`src/rtl/add_sequencer_pkg.sv`:
```
// rtl/add_sequencer_pkg.sv - shared state encodings and slice width for add_sequencer
// Contents: state_e (ST_IDLE, ST_RUN, ST_DONE, ST_ILLEGAL) and SLICE_W.
package add_sequencer_pkg;

  localparam int SLICE_W = 8;

  // ST_ILLEGAL is unreachable in normal operation and recovers to ST_IDLE.
  typedef enum logic [1:0] {
    ST_IDLE    = 2'd0,
    ST_RUN     = 2'd1,
    ST_DONE    = 2'd2,
    ST_ILLEGAL = 2'd3
  } state_e;

endpackage

```
`src/rtl/eight_bit_look_ahead_adder.sv`:
```
// rtl/eight_bit_look_ahead_adder.sv - 8-bit carry look-ahead adder slice
// Ports: a, b (SLICE_W) addends; cin carry in; sum (SLICE_W); cout carry out of bit 7.
module eight_bit_look_ahead_adder
  import add_sequencer_pkg::*;
(
  input  logic [SLICE_W-1:0] a,
  input  logic [SLICE_W-1:0] b,
  input  logic               cin,
  output logic [SLICE_W-1:0] sum,
  output logic               cout
);

  logic [SLICE_W-1:0] g;
  logic [SLICE_W-1:0] p;
  logic [SLICE_W:0]   c;
  logic               prod;

  // Each carry is the flat sum of products
  // c[i+1] = g[i] | p[i]g[i-1] | ... | p[i..0]cin, with no ripple chain.
  always_comb begin
    g    = a & b;
    p    = a ^ b;
    c    = '0;
    prod = 1'b0;
    c[0] = cin;
    for (int i = 0; i < SLICE_W; i++) begin
      c[i+1] = g[i];
      prod   = p[i];
      for (int j = i - 1; j >= 0; j--) begin
        c[i+1] = c[i+1] | (prod & g[j]);
        prod   = prod & p[j];
      end
      c[i+1] = c[i+1] | (prod & cin);
    end
  end

  assign sum  = p ^ c[SLICE_W-1:0];
  assign cout = c[SLICE_W];

endmodule

```
`src/rtl/add_sequencer.sv`:
```
// rtl/add_sequencer.sv - multi-cycle add/subtract over a shared 8-bit look-ahead slice
// Ports: clock, reset_n (async, active-low); start, op_sub, a, b request;
//        abort cancel; ready/busy/done status; result, cout, overflow registered.
module add_sequencer
  import add_sequencer_pkg::*;
#(
  parameter  int WIDTH  = 32,
  localparam int NSLICE = WIDTH / SLICE_W
) (
  input  logic             clock,
  input  logic             reset_n,
  input  logic             start,
  input  logic             op_sub,
  input  logic [WIDTH-1:0] a,
  input  logic [WIDTH-1:0] b,
  input  logic             abort,
  output logic             ready,
  output logic             busy,
  output logic             done,
  output logic [WIDTH-1:0] result,
  output logic             cout,
  output logic             overflow
);

  localparam int IDX_W = (NSLICE > 1) ? $clog2(NSLICE) : 1;
  localparam logic [IDX_W-1:0] LAST_IDX = IDX_W'(NSLICE - 1);

  state_e             state_q,    state_d;
  logic [WIDTH-1:0]   opa_q,      opa_d;
  logic [WIDTH-1:0]   opb_q,      opb_d;
  logic               carry_q,    carry_d;
  logic [IDX_W-1:0]   idx_q,      idx_d;
  logic [WIDTH-1:0]   result_q,   result_d;
  logic               cout_q,     cout_d;
  logic               overflow_q, overflow_d;

  logic [SLICE_W-1:0] slice_a;
  logic [SLICE_W-1:0] slice_b;
  logic [SLICE_W-1:0] slice_sum;
  logic               slice_cout;

  // Byte select for the shared slice.
  always_comb begin
    slice_a = '0;
    slice_b = '0;
    for (int s = 0; s < NSLICE; s++) begin
      if (idx_q == IDX_W'(s)) begin
        slice_a = opa_q[s*SLICE_W +: SLICE_W];
        slice_b = opb_q[s*SLICE_W +: SLICE_W];
      end
    end
  end

  eight_bit_look_ahead_adder u_slice (
    .a    (slice_a),
    .b    (slice_b),
    .cin  (carry_q),
    .sum  (slice_sum),
    .cout (slice_cout)
  );

  always_comb begin
    state_d    = state_q;
    opa_d      = opa_q;
    opb_d      = opb_q;
    carry_d    = carry_q;
    idx_d      = idx_q;
    result_d   = result_q;
    cout_d     = cout_q;
    overflow_d = overflow_q;
    case (state_q)
      ST_IDLE: begin
        if (start) begin
          // Subtract is a + ~b + 1: invert b here, the +1 enters as carry-in.
          opa_d      = a;
          opb_d      = op_sub ? ~b : b;
          carry_d    = op_sub;
          idx_d      = '0;
          result_d   = '0;
          cout_d     = 1'b0;
          overflow_d = 1'b0;
          state_d    = ST_RUN;
        end
      end
      ST_RUN: begin
        if (abort) begin
          result_d   = '0;
          cout_d     = 1'b0;
          overflow_d = 1'b0;
          state_d    = ST_IDLE;
        end else begin
          for (int s = 0; s < NSLICE; s++) begin
            if (idx_q == IDX_W'(s)) begin
              result_d[s*SLICE_W +: SLICE_W] = slice_sum;
            end
          end
          carry_d = slice_cout;
          if (idx_q == LAST_IDX) begin
            // Overflow uses the inverted b, so add and subtract share one rule.
            cout_d     = slice_cout;
            overflow_d = (opa_q[WIDTH-1] == opb_q[WIDTH-1]) &&
                         (slice_sum[SLICE_W-1] != opa_q[WIDTH-1]);
            state_d    = ST_DONE;
          end else begin
            idx_d = idx_q + 1'b1;
          end
        end
      end
      ST_DONE: state_d = ST_IDLE;
      default: state_d = ST_IDLE;
    endcase
  end

  always_ff @(posedge clock or negedge reset_n) begin
    if (!reset_n) begin
      state_q    <= ST_IDLE;
      opa_q      <= '0;
      opb_q      <= '0;
      carry_q    <= 1'b0;
      idx_q      <= '0;
      result_q   <= '0;
      cout_q     <= 1'b0;
      overflow_q <= 1'b0;
    end else begin
      state_q    <= state_d;
      opa_q      <= opa_d;
      opb_q      <= opb_d;
      carry_q    <= carry_d;
      idx_q      <= idx_d;
      result_q   <= result_d;
      cout_q     <= cout_d;
      overflow_q <= overflow_d;
    end
  end

  assign ready    = (state_q == ST_IDLE);
  assign busy     = (state_q == ST_RUN);
  assign done     = (state_q == ST_DONE);
  assign result   = result_q;
  assign cout     = cout_q;
  assign overflow = overflow_q;

endmodule

```
`config.mk`:
```
export PLATFORM = ihp-sg13g2
export DESIGN_NAME = add_sequencer
export DESIGN_NICKNAME = d
export VERILOG_FILES = /design/src/rtl/add_sequencer_pkg.sv /design/src/rtl/eight_bit_look_ahead_adder.sv /design/src/rtl/add_sequencer.sv
export SDC_FILE = /design/constraint.sdc
export NUM_CORES = 1
export LEC_CHECK = 0
export ABC_AREA = 0
export ABC_CLOCK_PERIOD_IN_PS = 4800
export BUFFER_PORTS_ARGS = -buffer_cell sg13g2_buf_4
export CAP_MARGIN = 20
export CORE_MARGIN = 25
export CORE_UTILIZATION = 55
export CTS_BUF_LIST = sg13g2_buf_4 sg13g2_buf_8 sg13g2_buf_16
export DETAILED_ROUTE_END_ITERATION = 8
export PLACE_DENSITY = 0.81
export SETUP_SLACK_MARGIN = 0.4
export SYNTH_ARGS = -nofsm -noshare
export SYNTH_HDL_FRONTEND = slang
export SYNTH_SLANG_ARGS = --single-unit
export TNS_END_PERCENT = 20
```
`constraint.sdc`:
```
create_clock -name clock -period 4.8 [get_ports clock]
set_input_delay 0.96 -clock clock [delete_from_list [all_inputs] [get_ports clock]]
set_output_delay 0.96 -clock clock [all_outputs]
set_load 0.01 [all_outputs]
```
# Word-level counts from Yosys, hierarchy flattened
# Cells that the tools add are included.
word_totals:
  reg_bits: 103
  inputBits: 69
  out_inout_bits: 37
classes:
  add_sub_neg: 1
  eq_ne: 14
  mux: 34
  bitwise: 104
  n_reduce_logical: 12
op_table:
  columns: ["cell", "n"]
  rows:
  - ["$mux W32", 3]
  - ["$mux W8", 12]
  - ["$and A1 B1 Y1", 64]
  - ["$pmux W32 S2", 1]
  - ["$or A1 B1 Y1", 36]
  - ["$not A32 Y32", 1]
  - ["$xor A8 B8 Y8", 2]
  - ["$reduce_and A3 Y1", 5]
  - ["$mux W2", 6]
  - ["$ne A3 B2 Y1 const B", 4]
  - ["$and A8 B8 Y8", 1]
  - ["$pmux W2 S2", 2]
  - ["$mux W1", 7]
  - ["$eq A2 B2 Y1 const B", 3]
  - ["$ne A2 B2 Y1 const B", 3]
  - ["$pmux W1 S2", 3]
  - ["$eq A2 B1 Y1 const B", 2]
  - ["$logic_not A2 Y1", 2]
  - ["$reduce_and A2 Y1", 2]
  - ["$reduce_and A4 Y1", 1]
  - ["$add A2 B1 Y2 const B", 1]
  - ["$reduce_bool A2 Y1", 1]
  - ["$eq A1 B1 Y1", 1]
  - ["$logic_and A1 B1 Y1", 1]
  - ["$ne A1 B1 Y1", 1]

# Logic depth before layout (Yosys ltp)
# Gate-level depths: netlist (run 1).
depth:
  word_depth: 20
  ltp_mapped: 11
  mapped_depth_nobuf: 8

# By module
# From an unflattened synthesis (run 1), not the netlist that was laid out.
unflattened:
  cells_unflattened: 409
  hier_area_um2: 9117.2
modules_own_cells:
  columns: ["mod", "instances", "cells_each", "area_each_um2"]
  rows:
  - ["add_sequencer", 1, 348, 8476.8]
  - ["eight_bit_look_ahead_adder", 1, 61, 640.4]

# Worst setup path after synthesis (run 1)
# OpenSTA, ideal clock, no wires.
synth_path:
  path_type: "register to register"
  start: "register idx_q[0]"
  end: "register overflow_q (netlist: overflow)"
  setup_time_ns: 0.119
  t_arrival_ns: 1.754
  setup_slack_ns: 2.927
  stages_incl_launch_ff: 10
  path_buffers: 1
  cell_sequence: "dfrbpq_1 -> buf_16 -> mux4_1 -> xor2_1 -> nand4_1 -> o21ai_1 -> mux2_1 -> nand4_1 -> or4_2 -> nand3_1"
synth_between:
  elab_chain_len: 20
synth_rtl:
  columns: ["item", "line", "rtl"]
  rows:
  - ["start: declaration", "add_sequencer.sv:32", "logic [IDX_W-1:0] idx_q, idx_d;"]
  - ["start signal: assignment", "add_sequencer.sv:129", "idx_q <= idx_d;"]
  - ["$logic_not A2 Y1", "add_sequencer.sv:47", "if (idx_q == IDX_W'(s)) begin"]
  - ["$mux W8 (4 in series)", "add_sequencer.sv:47", null]
  - ["$xor A8 B8 Y8 or $and A8 B8 Y8 (tied branches)", "eight_bit_look_ahead_adder.sv:22, eight_bit_look_ahead_adder.sv:21", null]
  - ["$and A1 B1 Y1, on equally long branches", "eight_bit_look_ahead_adder.sv:30, eight_bit_look_ahead_adder.sv:31", null]
  - ["$or A1 B1 Y1 (tied with other cells) (5 in series)", "eight_bit_look_ahead_adder.sv:30", "c[i+1] = c[i+1] | (prod & g[j]);"]
  - ["$or A1 B1 Y1 or $and A1 B1 Y1 (tied branches)", "eight_bit_look_ahead_adder.sv:30, eight_bit_look_ahead_adder.sv:33", null]
  - ["$or A1 B1 Y1", "eight_bit_look_ahead_adder.sv:33", "c[i+1] = c[i+1] | (prod & cin);"]
  - ["$xor A8 B8 Y8", "eight_bit_look_ahead_adder.sv:37", "assign sum = p ^ c[SLICE_W-1:0];"]
  - ["$ne A1 B1 Y1", "add_sequencer.sv:102", "(slice_sum[SLICE_W-1] != opa_q[WIDTH-1]);"]
  - ["$logic_and A1 B1 Y1", "add_sequencer.sv:101", "overflow_d = (opa_q[WIDTH-1] == opb_q[WIDTH-1]) &&"]
  - ["$mux W1", "add_sequencer.sv:98", "if (idx_q == LAST_IDX) begin"]
  - ["$mux W1", "add_sequencer.sv:86", "if (abort) begin"]
  - ["$pmux W1 S2", "add_sequencer.sv:71", "case (state_q)"]
  - ["end signal: assignment", "add_sequencer.sv:132", "overflow_q <= overflow_d;"]
  - ["end: declaration", "add_sequencer.sv:35", "logic overflow_q, overflow_d;"]
# Parallel ways exist; a longest one is shown, timed or not. The select of a mux whose other input is x is not followed.
# A chain may end at the register's enable or synchronous reset.

# Worst setup path after layout (run 1)
# Ends and elaborated chain as after synthesis.

==> metrics.md, run 1 <==
| Metric | Value |
|---|---|
| Outcome | finished, violations left |
| Failing checks | max-fanout violations |
| Pint | 2.819 mW |
| P&R area growth vs syn | 24.75% |
| Register area share after synthesis | 53.91% |
| Antenna viol nets, final | 0 |
| Yosys warns | 1 |
| GPL Wtd Cong | 0.5247 |
| Critical path startpoint | idx_q[0]$_DFFE_PN0P_ |
| DRC viols | 0 |
| Die Ht | 180.5 um |
| Peak supply drop | 3827 uV |
| Slowest CP cell | mux4_1 |
| Clk network pwr share | 19.6% |
| Row count | 34 |
| FF+latch count, synth | 103 |
| Final Max Slew Viols | 0 |
| Starting Density | 56.20% |
| Netlist Area Pre-Place | 9360 um^2 |
| HPWL Detailed | 14,440 um |
| Pre-antenna DRT Iters | 4 |
| Req. time, crit path | 5.14 ns |
| Final Net Count | 661 |
| Drt initial violations | 181 |
| Flop pwr share | 45.5% |
| Hold_sp | result[21]$_DFFE_PN0P_ |
| Via Count | 3,738 |
| Ratio of cells with drive above 1 in the final layout | 21.04% |
| Worst-path maximum fanout | 7 |
| First-pass GRT wire length | 28,350 um |
| Setup-failing EPs final | 0 |
| Final wirelength | 18,040 um |
| Hold buffers post-CTS | 0 |
| Util after Layout | 70.11% |
| Post-synth top area cell | dfrbpq_1 |
| Crit Path Category | flop to flop |
| Syn Nets | 521 |
| Via-to-Cell Ratio | 6.240 |
| Hold Slack | 0.2887 ns |
| Top cell type's share of synthesized area | 53.91% |
| Synthesized instance count | 452 |
| CTS buffer count | 17 |
| Max_cap viols | 0 |
| Placeable Area | 16,660 um^2 |
| Final Hold Violating Endpoints | 0 |
| Worst-path clk slew | 0.04 ns |
| Clk Latency, worst-skew pair | 0.46 ns |
| Crit path launch type | flop |
| Sw Ratio | 27.84% |
| CTS tree | built |
| Total Routing Usage GR | 7.581% |
| Postcts setup bufs | 0 |
| Die ar. | 32,560 um^2 |
| Syn Area/Cell | 20.71 um^2 |
| Clk_skew | 0.003136 ns |
| Max-fanout violation count | 1 |
| Gr ovfl total | 0 |
| Number of global-route vias before repair | 4,033 |
| Root buf cell | buf_4 |
| Max Freq | 391.6 MHz |
| Tapcells | 0 |
| CP Cell Sequence | buf_1 -> mux4_1 -> xor2_1 -> nand4_1 -> o21ai_1 -> mux2_1 -> nand4_1 -> or4_2 -> nand3_1 |
| Relative slew margins | 85.95% |
| Library cells used by synthesis | 27 |
| Die Width | 180.5 um |
| Synth top area cells | dfrbpq_1 (54%), mux2_1 (10%), mux4_1 (6.5%), xnor2_1 (5.6%), a21oi_1 (4.3%) |
| CTS sink cnt | 103 |
| Routed wire length per instance | 30.12 um |
| Hold Crit Class | flop to flop |
| CP max stage delay | 0.39 ns |
| Worst path most repeated cell | nand4_1 |
| H-tree depth | 4 |
| Leakage Power | 416.1 nW |
| RSZ-0062 raised after global routing | no |
| WP buf/inv | 1 |
| Post-Place Worst Slack | 2.192 ns |
| Nature of the critical path endpoint | flop |
| Port buffer count | 105 |
| Worst path top cell family by delay | simple AND/OR/NAND/NOR gates |
| Fin crit share | 53.20% |
| Final TNS setup | 0 ns |
| Bufs on Longest Clock Path | 2 |
| Pwr/cell area | 334.5 nW/um^2 |
| Routed length on Metal4 | 364 um |
| Metal2 Wirelength | 9444 um |
| Worst Max-Slew Pin Slew | 0.3523 ns |
| NetSw | 1.087 mW |
| IO Count | 106 |
| CTS resizes | 0 |
| N_diodes | 0 |
| Worst Path Arrival | 2.90 ns |
| Detail Route Metal3 WL | 8230 um |
| Largest net degree at the start of global routing | 17 |
| Comb pwr share | 34.9% |
| Start of the worst register-to-register path | idx_q[0]$_DFFE_PN0P_ |
| Min Tclk post-route | 2.553 ns |
| Final worst slack | 2.247 ns |
| Initial antenna violation count | 0 |
-- cells in the mapped netlist (all sizes together) --
cell / n
nand3: 6
or4: 3
mux4: 16
inv: 5
or3: 3
nand4: 3
xnor2: 36
nand2: 26
a21oi: 44
or2: 11
dfrbpq: 103
a22oi: 2
nand2b: 5
a21o: 2
nor2: 50
xor2: 9
o21ai: 30
mux2: 53
and2: 5
nor2b: 3
buf: 29
nor3: 7
nand3b: 1
-- routing by layer --
metal   vias up  global-route usage, %  part of all wire, %
Metal5        -                      0                    0
Metal4        0                      0                  2.0
Metal3       63                  12.37                   46
Metal2     1725                  18.62                   52
Metal1     1950                      -                    -
-- worst min-delay path, delay by kind of cell, from the launching register on --
family,cells,cell delay (ns)
flops,1,0.18
compound gates,1,0.04
simple gates,1,0.04
-- cell usage in the layout, fill, tap and decap left out --
| master | n |
|---|---|
| buf_4 | 106 |
| dfrbpq_1 | 103 |
| mux2_1 | 53 |
| nor2_1 | 50 |
| buf_1 | 45 |
| a21oi_1 | 44 |
| xnor2_1 | 36 |
| o21ai_1 | 30 |
| nand2_1 | 26 |
| mux4_1 | 16 |
| buf_16 | 16 |
| inv_1 | 14 |
| or2_1 | 11 |
| xor2_1 | 9 |
| nor3_1 | 7 |
| nand3_1 | 6 |
| nand2b_1 | 5 |
| and2_1 | 5 |
| nor2b_1 | 3 |
| nand4_1 | 3 |
| or4_2 | 3 |
| a21o_1 | 2 |
| a22oi_1 | 2 |
| or3_1 | 2 |
| or3_2 | 1 |
| nand3b_1 | 1 |
-- state kept, by name (all words and copies together), names as in the netlist --
signal    flops
result       32
overflow      1
carry_q       1
opb_q        32
state_q       2
cout          1
idx_q         2
opa_q        32
-- power by group through the flow --
stage / sequential, mW / combinational (mW) / clock, mW
detailed placement: 1.79 / 1.35 / 0
floorplan: 1.74 / 1.04 / 0
global placement: 1.78 / 1.31 / 0
finish: 1.78 / 1.36 / 0.767
global route: 1.80 / 1.51 / 0.808
CTS: 1.78 / 1.37 / 0.775
-- cell type report --
| cell class | count | area (um^2) |
|---|---|---|
| sequential | 103 | 5046 |
| fill | 697 | 4979 |
| multi-input combinational | 315 | 3964 |
| timing repair buffer | 150 | 1851 |
| clock buffer | 17 | 740.3 |
| clock inverter | 9 | 48.99 |
| inverter | 5 | 27.22 |
-- cell families after synthesis --
| kind of cell | share of synthesized area [%] |
|---|---|
| buffers and inverters | 3.741 |
| muxes | 16.79 |
| AOI/OAI and AO/OA | 7.675 |
| xor gates and xnor gates | 6.978 |
| and+or+nand+nor | 10.91 |
| DFF | 53.91 |
-- per-stage QoR --
stage	area, um^2	total power [mW]	std cells
after floorplan	9360	2.780	452
after global placement	10890	3.081	573
after detailed placement	10890	3.137	573
after CTS	11680	3.919	599
after global routing	11680	4.123	599
final	11680	3.906	599
-- path summary, 6_finish.rpt --
| check | endpoint | slack (ns) | depth (start not counted) |
|---|---|---|---|
| max in group asynchronous | result[27]$_DFFE_PN0P_ | 3.09 | 5 |
| setup / recovery | overflow$_DFFE_PN0P_ | 2.25 | 9 |
| hold / removal | result[21]$_DFFE_PN0P_ | 0.29 | 2 |
| min in group asynchronous | opb_q[19]$_DFFE_PN0P_ | 0.70 | 1 |
| setup reg to reg | overflow$_DFFE_PN0P_ | 2.25 | 9 |
| hold reg to reg | result[21]$_DFFE_PN0P_ | 0.29 | 2 |
(Power assumes the default switching activity.)
==> inputs of run 2 (changes only) <==
--- a/config.mk
+++ b/config.mk
@@ -5,15 +5,15 @@
 export SDC_FILE = /design/constraint.sdc
 export NUM_CORES = 1
 export LEC_CHECK = 0
-export ABC_AREA = 0
-export ABC_CLOCK_PERIOD_IN_PS = 4800
+export ABC_AREA = 1
+export ABC_CLOCK_PERIOD_IN_PS = 2300
 export BUFFER_PORTS_ARGS = -buffer_cell sg13g2_buf_4
 export CAP_MARGIN = 20
 export CORE_MARGIN = 25
-export CORE_UTILIZATION = 55
+export CORE_UTILIZATION = 50
 export CTS_BUF_LIST = sg13g2_buf_4 sg13g2_buf_8 sg13g2_buf_16
 export DETAILED_ROUTE_END_ITERATION = 8
-export PLACE_DENSITY = 0.81
+export PLACE_DENSITY = 0.78
 export SETUP_SLACK_MARGIN = 0.4
 export SYNTH_ARGS = -nofsm -noshare
 export SYNTH_HDL_FRONTEND = slang
==> constraint.sdc (replaced) <==
create_clock -name clock -period 2.3 [get_ports clock]
set_input_delay 0.46 -clock clock [delete_from_list [all_inputs] [get_ports clock]]
set_output_delay 0.46 -clock clock [all_outputs]
set_load 0.01 [all_outputs]
==> run 2 against run 1 <==
  * Register-to-register slack lost 1.7 ns
  * Sequential power is 110% higher
  * Wire length is 2.5% higher
  * Critical path type unchanged
  * The flow still finishes with violations (max-fanout violations)
==> metrics.md, run 2 <==
| Metric | Value |
|---|---|
| Comb pwr share | 32.6% |
| Starting Density | 51.57% |
| Final wirelength | 18,490 um |
| Final Hold Violating Endpoints | 0 |
| Hold Crit Class | input port to flop |
| Max Freq | 566.7 MHz |
| Library cells used by synthesis | 29 |
| Slowest CP cell | dfrbpq_2 |
| Max_cap viols | 0 |
| Worst Max-Slew Pin Slew | 0.3766 ns |
| Port buffer count | 105 |
| Commonest non-fill, non-tap cell in the layout | buf_4 |
| Routed length on Metal4 | 147 um |
| Final Net Count | 751 |
| Outcome | finished, violations left |
| Placeable Area | 17,840 um^2 |
| Drt initial violations | 144 |
| Fillers | 839 |
| Tapcells | 0 |
| Routed wire length per instance | 26.83 um |
| Prevailing post-synth register cell | dfrbpq_1 |
| NetSw | 2.220 mW |
| Largest net degree at the start of global routing | 17 |
| Via-to-Cell Ratio | 5.884 |
| Ratio of cells with drive above 1 in the final layout | 24.53% |
| Top cells by count, synth | dfrbpq_1 (103), nand2_1 (86), nor2_1 (49) |
| Crit Path Category | flop to flop |
| CTS buffer count | 17 |
| Pint | 5.670 mW |
| Yosys warns | 1 |
| Root buf cell | buf_4 |
| Crit path launch type | flop |
| Worst path most repeated cell | nand2_1 |
| Worst-path clk slew | 0.04 ns |
| Leakage Power | 484.7 nW |
| Setup-failing EPs final | 0 |
| HPWL Detailed | 14,750 um |
| Number of global-route vias before repair | 4,359 |
| Failing checks | max-fanout violations |
| Fin crit share | 76.72% |
| FF+latch count, synth | 103 |
| Gr ovfl total | 0 |
| Nature of the critical path endpoint | flop |
| Most common cell in the netlist | dfrbpq_1 |
| DRC viols | 0 |
| Fin area | 11,660 um^2 |
| Pwr/cell area | 676.8 nW/um^2 |
| IO Count | 106 |
| Flop pwr share | 47.2% |
| Clk_skew | 0.01608 ns |
| Metal2 Wirelength | 9071 um |
| CTS sink cnt | 103 |
| WP buf/inv | 1 |
| Min Tclk post-route | 1.765 ns |
| CP Cell Sequence | buf_4 -> nor2_2 -> nand2_1 -> nand2_1 -> nor2_2 -> xor2_1 -> nand2_2 -> o21ai_1 -> nand2b_2 -> nand2_1 -> nand2b_2 -> nand2_2 -> nand2_1 -> nand2_1 -> nor2_1 -> nand2b_2 -> a21oi_2 |
| Worst path top cell family by delay | simple AND/OR/NAND/NOR gates |
| Relative slew margins | 84.98% |
| Row count | 35 |
| Antenna viol nets, final | 0 |
| P&R area growth vs syn | 26.70% |
| Worst-path maximum fanout | 7 |
| Placed Area | 10,810 um^2 |
| GPL Wtd Cong | 0.5624 |
| Top sig layer | Metal5 |
| Post-Place Worst Slack | 0.3670 ns |
| CP max stage delay | 0.22 ns |
| Syn Nets | 595 |
| Worst Path Arrival | 2.10 ns |
| Netlist Area Pre-Place | 9203 um^2 |
| Most frequent cells in the layout | buf_4 (108), dfrbpq_1 (101), nand2_1 (86) |
| Top cell type's share of synthesized area | 54.83% |
| Total power | 7.891 mW |
| Max-fanout violation count | 1 |
| Final Max Slew Viols | 0 |
| Clk network pwr share | 20.2% |
| N_diodes | 0 |
| Peak supply drop | 7944 uV |
| Die ar. | 34,470 um^2 |
| Pre-antenna DRT Iters | 4 |
| Final TNS setup | 0 ns |
| Post-synth top area cell | dfrbpq_1 |
| Via Count | 4,054 |
| Post-Layout Cell Count | 689 |
| Register area share after synthesis | 54.83% |
| First-pass GRT wire length | 28,560 um |
| Sw Ratio | 28.14% |
| Clk Latency, worst-skew pair | 0.47 ns |
| Synthesized instance count | 526 |
| Initial antenna violation count | 0 |
| Total Routing Usage GR | 7.363% |
| Synth top area cells | dfrbpq_1 (55%), nand2_1 (6.8%), mux2_1 (5.7%), xnor2_1 (5.0%), o21ai_1 (4.4%) |
| Die Ht | 185.7 um |
| Req. time, crit path | 2.64 ns |
| Placed Cells incl. Taps | 660 |
| Bufs on Longest Clock Path | 2 |
| Final worst slack | 0.5353 ns |
| H-tree depth | 4 |
| Die Width | 185.7 um |
| RSZ-0062 raised after global routing | no |
| Detail Route Metal3 WL | 9253 um |
| CTS tree | built |
| Syn Area/Cell | 17.50 um^2 |
==> run 2: cell types whose count changed in the layout (fill, tap and decap cells not counted), sizes merged, moves of 7 or more <==
cell / delta
a22oi: +13
buf: +13
inv: +24
mux2: -24
mux4: -16
nand2: +68
nand3: +16
nor2: +7
nor2b: +9
o21ai: +15
or2: -10
xor2: -7
==> run 2: worst register-to-register path, delay by kind of cell (launching register included) <==
kind	cells	stage delay [ns]
AO/OA/AOI/OAI	2	0.21
XOR/XNOR	1	0.16
buffers and inverters	1	0.13
flip-flops	1	0.22
AND/OR/NAND/NOR	13	0.94
==> run 2: per-layer routing <==
| metal | GRT usage, % | vias up |
|---|---|---|
| Metal3 | 13.13 | 40 |
| Metal4 | 0 | 3 |
| Metal5 | 0 | - |
| Metal1 | - | 2150 |
| Metal2 | 16.65 | 1861 |
==> run 2: cell families (layout without fill, tap and decap cells) <==
| group | count (synthesis) | after routing | share of synthesized area [%] |
|---|---|---|---|
| and+or+nand+nor | 200 | 200 | 17.71 |
| AOI/OAI and AO/OA | 105 | 105 | 10.92 |
| DFF | 103 | 103 | 54.83 |
| buffers and inverters | 55 | 218 | 5.462 |
| xor gates and xnor gates | 34 | 34 | 5.363 |
| muxes | 29 | 29 | 5.718 |
==> run 2: worst paths after layout <==
kind | to | depth (start not counted) | startpoint | slack (ns)
setup reg to reg | result[29]$_DFFE_PN0P_ | 17 | idx_q[1]$_DFFE_PN0P_ | 0.54
hold reg to reg | opb_q[26]$_DFFE_PN0P_ | 2 | opb_q[26]$_DFFE_PN0P_ | 0.29
min in group asynchronous | opb_q[14]$_DFFE_PN0P_ | 1 | reset_n | 0.20
max in group asynchronous | result[25]$_DFFE_PN0P_ | 4 | reset_n | 1.45
setup / recovery | result[29]$_DFFE_PN0P_ | 17 | idx_q[1]$_DFFE_PN0P_ | 0.54
hold / removal | opa_q[20]$_DFFE_PN0P_ | 3 | a[20] | 0.17
==> run 2: layout make-up <==
type	instances	area [um^2]	share of cell area (%)
Timing Repair Buffer	163	1970	16.90
Clock inverter	9	48.99	0.4202
Multi-Input combinational cell	368	3669	31.47
Sequential cell	103	5049	43.31
Inverter	29	181.4	1.556
Clock buffer	17	740.3	6.349
==> run 2: repair_timing <==
| item | 4_1_cts | 5_1_grt |
|---|---|---|
| setup buffers | 0 | 3 |
| hold buffers | 0 | 0 |
| pin swaps | 0 | 1 |
| gates resized for setup | 2 | 9 |
| endpoints found under the setup margin | 5 | 23 |
| gates cloned | 0 | 0 |
==> run 2: power by group through the flow <==
stage | logic, mW | clock network, mW | registers [mW]
after CTS | 2.55 | 1.61 | 3.72
after floorplan | 1.78 | 0 | 3.68
after global routing | 2.86 | 1.69 | 3.79
final | 2.58 | 1.59 | 3.72
after detailed placement | 2.52 | 0 | 3.74
after global placement | 2.44 | 0 | 3.73
==> run 2: metrics by stage <==
stage                     utilization (%)  hold WS [ns]
after global routing                65.34        0.1174
after CTS                           65.02        0.1564
after detailed placement            60.58        0.2846
final                               65.34        0.1745
after floorplan                         -        0.2676
after global placement              60.58        0.2784
==> inputs of run 3 (changes only) <==
--- a/config.mk
+++ b/config.mk
@@ -6,14 +6,14 @@
 export NUM_CORES = 1
 export LEC_CHECK = 0
 export ABC_AREA = 1
-export ABC_CLOCK_PERIOD_IN_PS = 2300
+export ABC_CLOCK_PERIOD_IN_PS = 1800
 export BUFFER_PORTS_ARGS = -buffer_cell sg13g2_buf_4
 export CAP_MARGIN = 20
 export CORE_MARGIN = 25
-export CORE_UTILIZATION = 50
+export CORE_UTILIZATION = 55
 export CTS_BUF_LIST = sg13g2_buf_4 sg13g2_buf_8 sg13g2_buf_16
 export DETAILED_ROUTE_END_ITERATION = 8
-export PLACE_DENSITY = 0.78
+export PLACE_DENSITY = 0.81
 export SETUP_SLACK_MARGIN = 0.4
 export SYNTH_ARGS = -nofsm -noshare
 export SYNTH_HDL_FRONTEND = slang
==> constraint.sdc (replaced) <==
create_clock -name clock -period 1.8 [get_ports clock]
set_input_delay 0.36 -clock clock [delete_from_list [all_inputs] [get_ports clock]]
set_output_delay 0.36 -clock clock [all_outputs]
set_load 0.01 [all_outputs]
==> run 3 against run 2 <==
  * The run still ends with max-fanout violations unresolved
  * Cell area rose by 5.5%
  * Flip-flop and latch count did not move
  * Count of clock-buffer cells in the layout did not move
  * Critical endpoint is now result[12]$_DFFE_PN0P_
  * Largest cell class unchanged
==> metrics.md, run 3 (synthesized netlist as in run 2, its figures left out) <==
| Metric | Value |
|---|---|
| Outcome | finished, violations left |
| Failing checks | max-fanout violations |
| Worst path top cell family by delay | simple AND/OR/NAND/NOR gates |
| Fin crit share | 98.26% |
| Die Width | 179.4 um |
| CTS tree | built |
| Most frequent cells in the layout | buf_4 (110), dfrbpq_1 (101), buf_1 (86) |
| Port buffer count | 105 |
| Tapcells | 0 |
| Register area | 5049 um^2 |
| CP Cell Sequence | nor2_2 -> buf_8 -> buf_1 -> a22oi_1 -> nand2_1 -> inv_2 -> nor2_2 -> inv_2 -> nand2_2 -> nand2b_2 -> nand2_2 -> nand2b_2 -> nand2_2 -> buf_1 -> a21oi_1 -> o21ai_1 -> a21oi_1 |
| Starting Density | 57.35% |
| Placeable Area | 16,050 um^2 |
| CTS buffer count | 17 |
| Comb pwr share | 38.7% |
| Sw Ratio | 30.03% |
| H-tree depth | 4 |
| Util after Layout | 76.67% |
| Max Freq | 565.4 MHz |
| Pre-antenna DRT Iters | 4 |
| Final Net Count | 801 |
| Bufs on Longest Clock Path | 2 |
| Hold buffers post-CTS | 0 |
| Final wirelength | 20,710 um |
| NetSw | 3.366 mW |
| Total Routing Usage GR | 8.752% |
| Setup-failing EPs final | 0 |
| Clk Latency, worst-skew pair | 0.46 ns |
| Slowest CP cell | dfrbpq_2 |
| Req. time, crit path | 2.14 ns |
| Routed wire length per instance | 27.84 um |
| Leakage Power | 351.5 nW |
| Fin area | 12,300 um^2 |
| Worst-path maximum fanout | 5 |
| Detail Route Metal3 WL | 9295 um |
| Hold Crit Class | input port to flop |
| Clk network pwr share | 18.5% |
| Largest net degree at the start of global routing | 17 |
| Via Count | 4,433 |
| Root buf cell | buf_4 |
| Die Ht | 179.4 um |
| Drt initial violations | 249 |
| Via-to-Cell Ratio | 5.958 |
| Flop pwr share | 42.8% |
| Multi-input gate area | 3794 um^2 |
| P&R area growth vs syn | 33.69% |
| Pwr/cell area | 911.0 nW/um^2 |
| Final Hold Violating Endpoints | 0 |
| GPL Wtd Cong | 0.5341 |
| IO Count | 106 |
| Min Tclk post-route | 1.769 ns |
| Number of global-route vias before repair | 4,542 |
| Peak supply drop | 15,710 uV |
| Crit path launch type | flop |
| Fillers | 620 |
| N_diodes | 0 |
| Top sig layer | Metal5 |
| Routed length on Metal4 | 1189 um |
| Final Max Slew Viols | 0 |
| Final TNS setup | 0 ns |
| Gr ovfl total | 0 |
| Worst path most repeated cell | nand2_2 |
| Worst Max-Slew Pin Slew | 0.3332 ns |
| CTS sink cnt | 103 |
| Antenna viol nets, final | 0 |
| RSZ-0062 raised after global routing | yes |
| Placed Area | 10,880 um^2 |
| CP max stage delay | 0.24 ns |
| Worst Path Arrival | 2.11 ns |
| Relative slew margins | 86.71% |
| Pint | 7.842 mW |
| HPWL Detailed | 15,230 um |
| Max-fanout violation count | 1 |
| Max_cap viols | 0 |
| Ratio of cells with drive above 1 in the final layout | 29.03% |
| Die ar. | 32,170 um^2 |
| Nature of the critical path endpoint | flop |
| Metal2 Wirelength | 10,180 um |
| Clk_skew | 0.006279 ns |
| DRC viols | 0 |
| WP buf/inv | 5 |
| Worst-path clk slew | 0.04 ns |
| Commonest non-fill, non-tap cell in the layout | buf_4 |
| Initial antenna violation count | 0 |
| Row count | 33 |
| First-pass GRT wire length | 31,200 um |
| Crit Path Category | flop to flop |
==> run 3: per-layer routing <==
metal   track usage, %  up-vias
Metal1               -     2261
Metal2           21.58     2005
Metal3           14.16      160
Metal4         0.08508        7
Metal5               0        -
==> run 3: through the flow <==
stage               power, mW  hold WS, ns  worst slack [ns]  instances
floorplan               6.983       0.2676            0.2687        526
global placement        7.942       0.2798            0.1465        663
detailed placement      8.091       0.2864           0.05428        663
CTS                     10.85      0.06250            0.1706        737
global route            11.82      0.05072          -0.09636        744
finish                  11.21      0.07655           0.03135        744
==> run 3: final cells by class <==
class                   instances  share of cell area, %
flip-flops and latches        103                  41.04
clock inverters                14                 0.6194
inverters                      29                  1.519
clock buffers                  17                  6.017
multi-input cells             368                  30.84
repair buffers                213                  19.97
==> run 3: path summary, 6_finish.rpt <==
path                                            start                endpoint  slack, ns  cells after the start
worst max-delay path             idx_q[1]$_DFFE_PN0P_  result[12]$_DFFE_PN0P_       0.03                     17
worst min-delay path                            a[20]   opa_q[20]$_DFFE_PN0P_       0.08                      3
worst max register to register   idx_q[1]$_DFFE_PN0P_  result[12]$_DFFE_PN0P_       0.03                     17
worst min register to register  opb_q[24]$_DFFE_PN0P_   opb_q[24]$_DFFE_PN0P_       0.29                      2
max in group asynchronous                     reset_n    opa_q[3]$_DFFE_PN0P_       1.17                      3
min in group asynchronous                     reset_n   opa_q[22]$_DFFE_PN0P_       0.24                      2
==> run 3: worst register-to-register path: cells and delay by family (launching register included) <==
family | cells | stage delay, ns
buffers and inverters | 5 | 0.38
AND/OR/NAND/NOR | 8 | 0.64
AO/OA/AOI/OAI | 4 | 0.39
flip-flops | 1 | 0.24
==> run 3: power by group through the flow <==
stage	Combinational [mW]	Clock (mW)	Sequential (mW)
2_1_floorplan	2.28	0	4.70
3_3_place_gp	3.15	0	4.79
3_5_place_dp	3.29	0	4.80
4_1_cts	3.97	2.09	4.79
5_1_grt	4.76	2.19	4.88
6_report	4.34	2.07	4.80
==> run 3: timing repair <==
action,CTS,global route
pin swaps,19,18
gates resized for setup,29,19
setup buffers,43,7
endpoints found under the setup margin,28,38
cloned,0,0
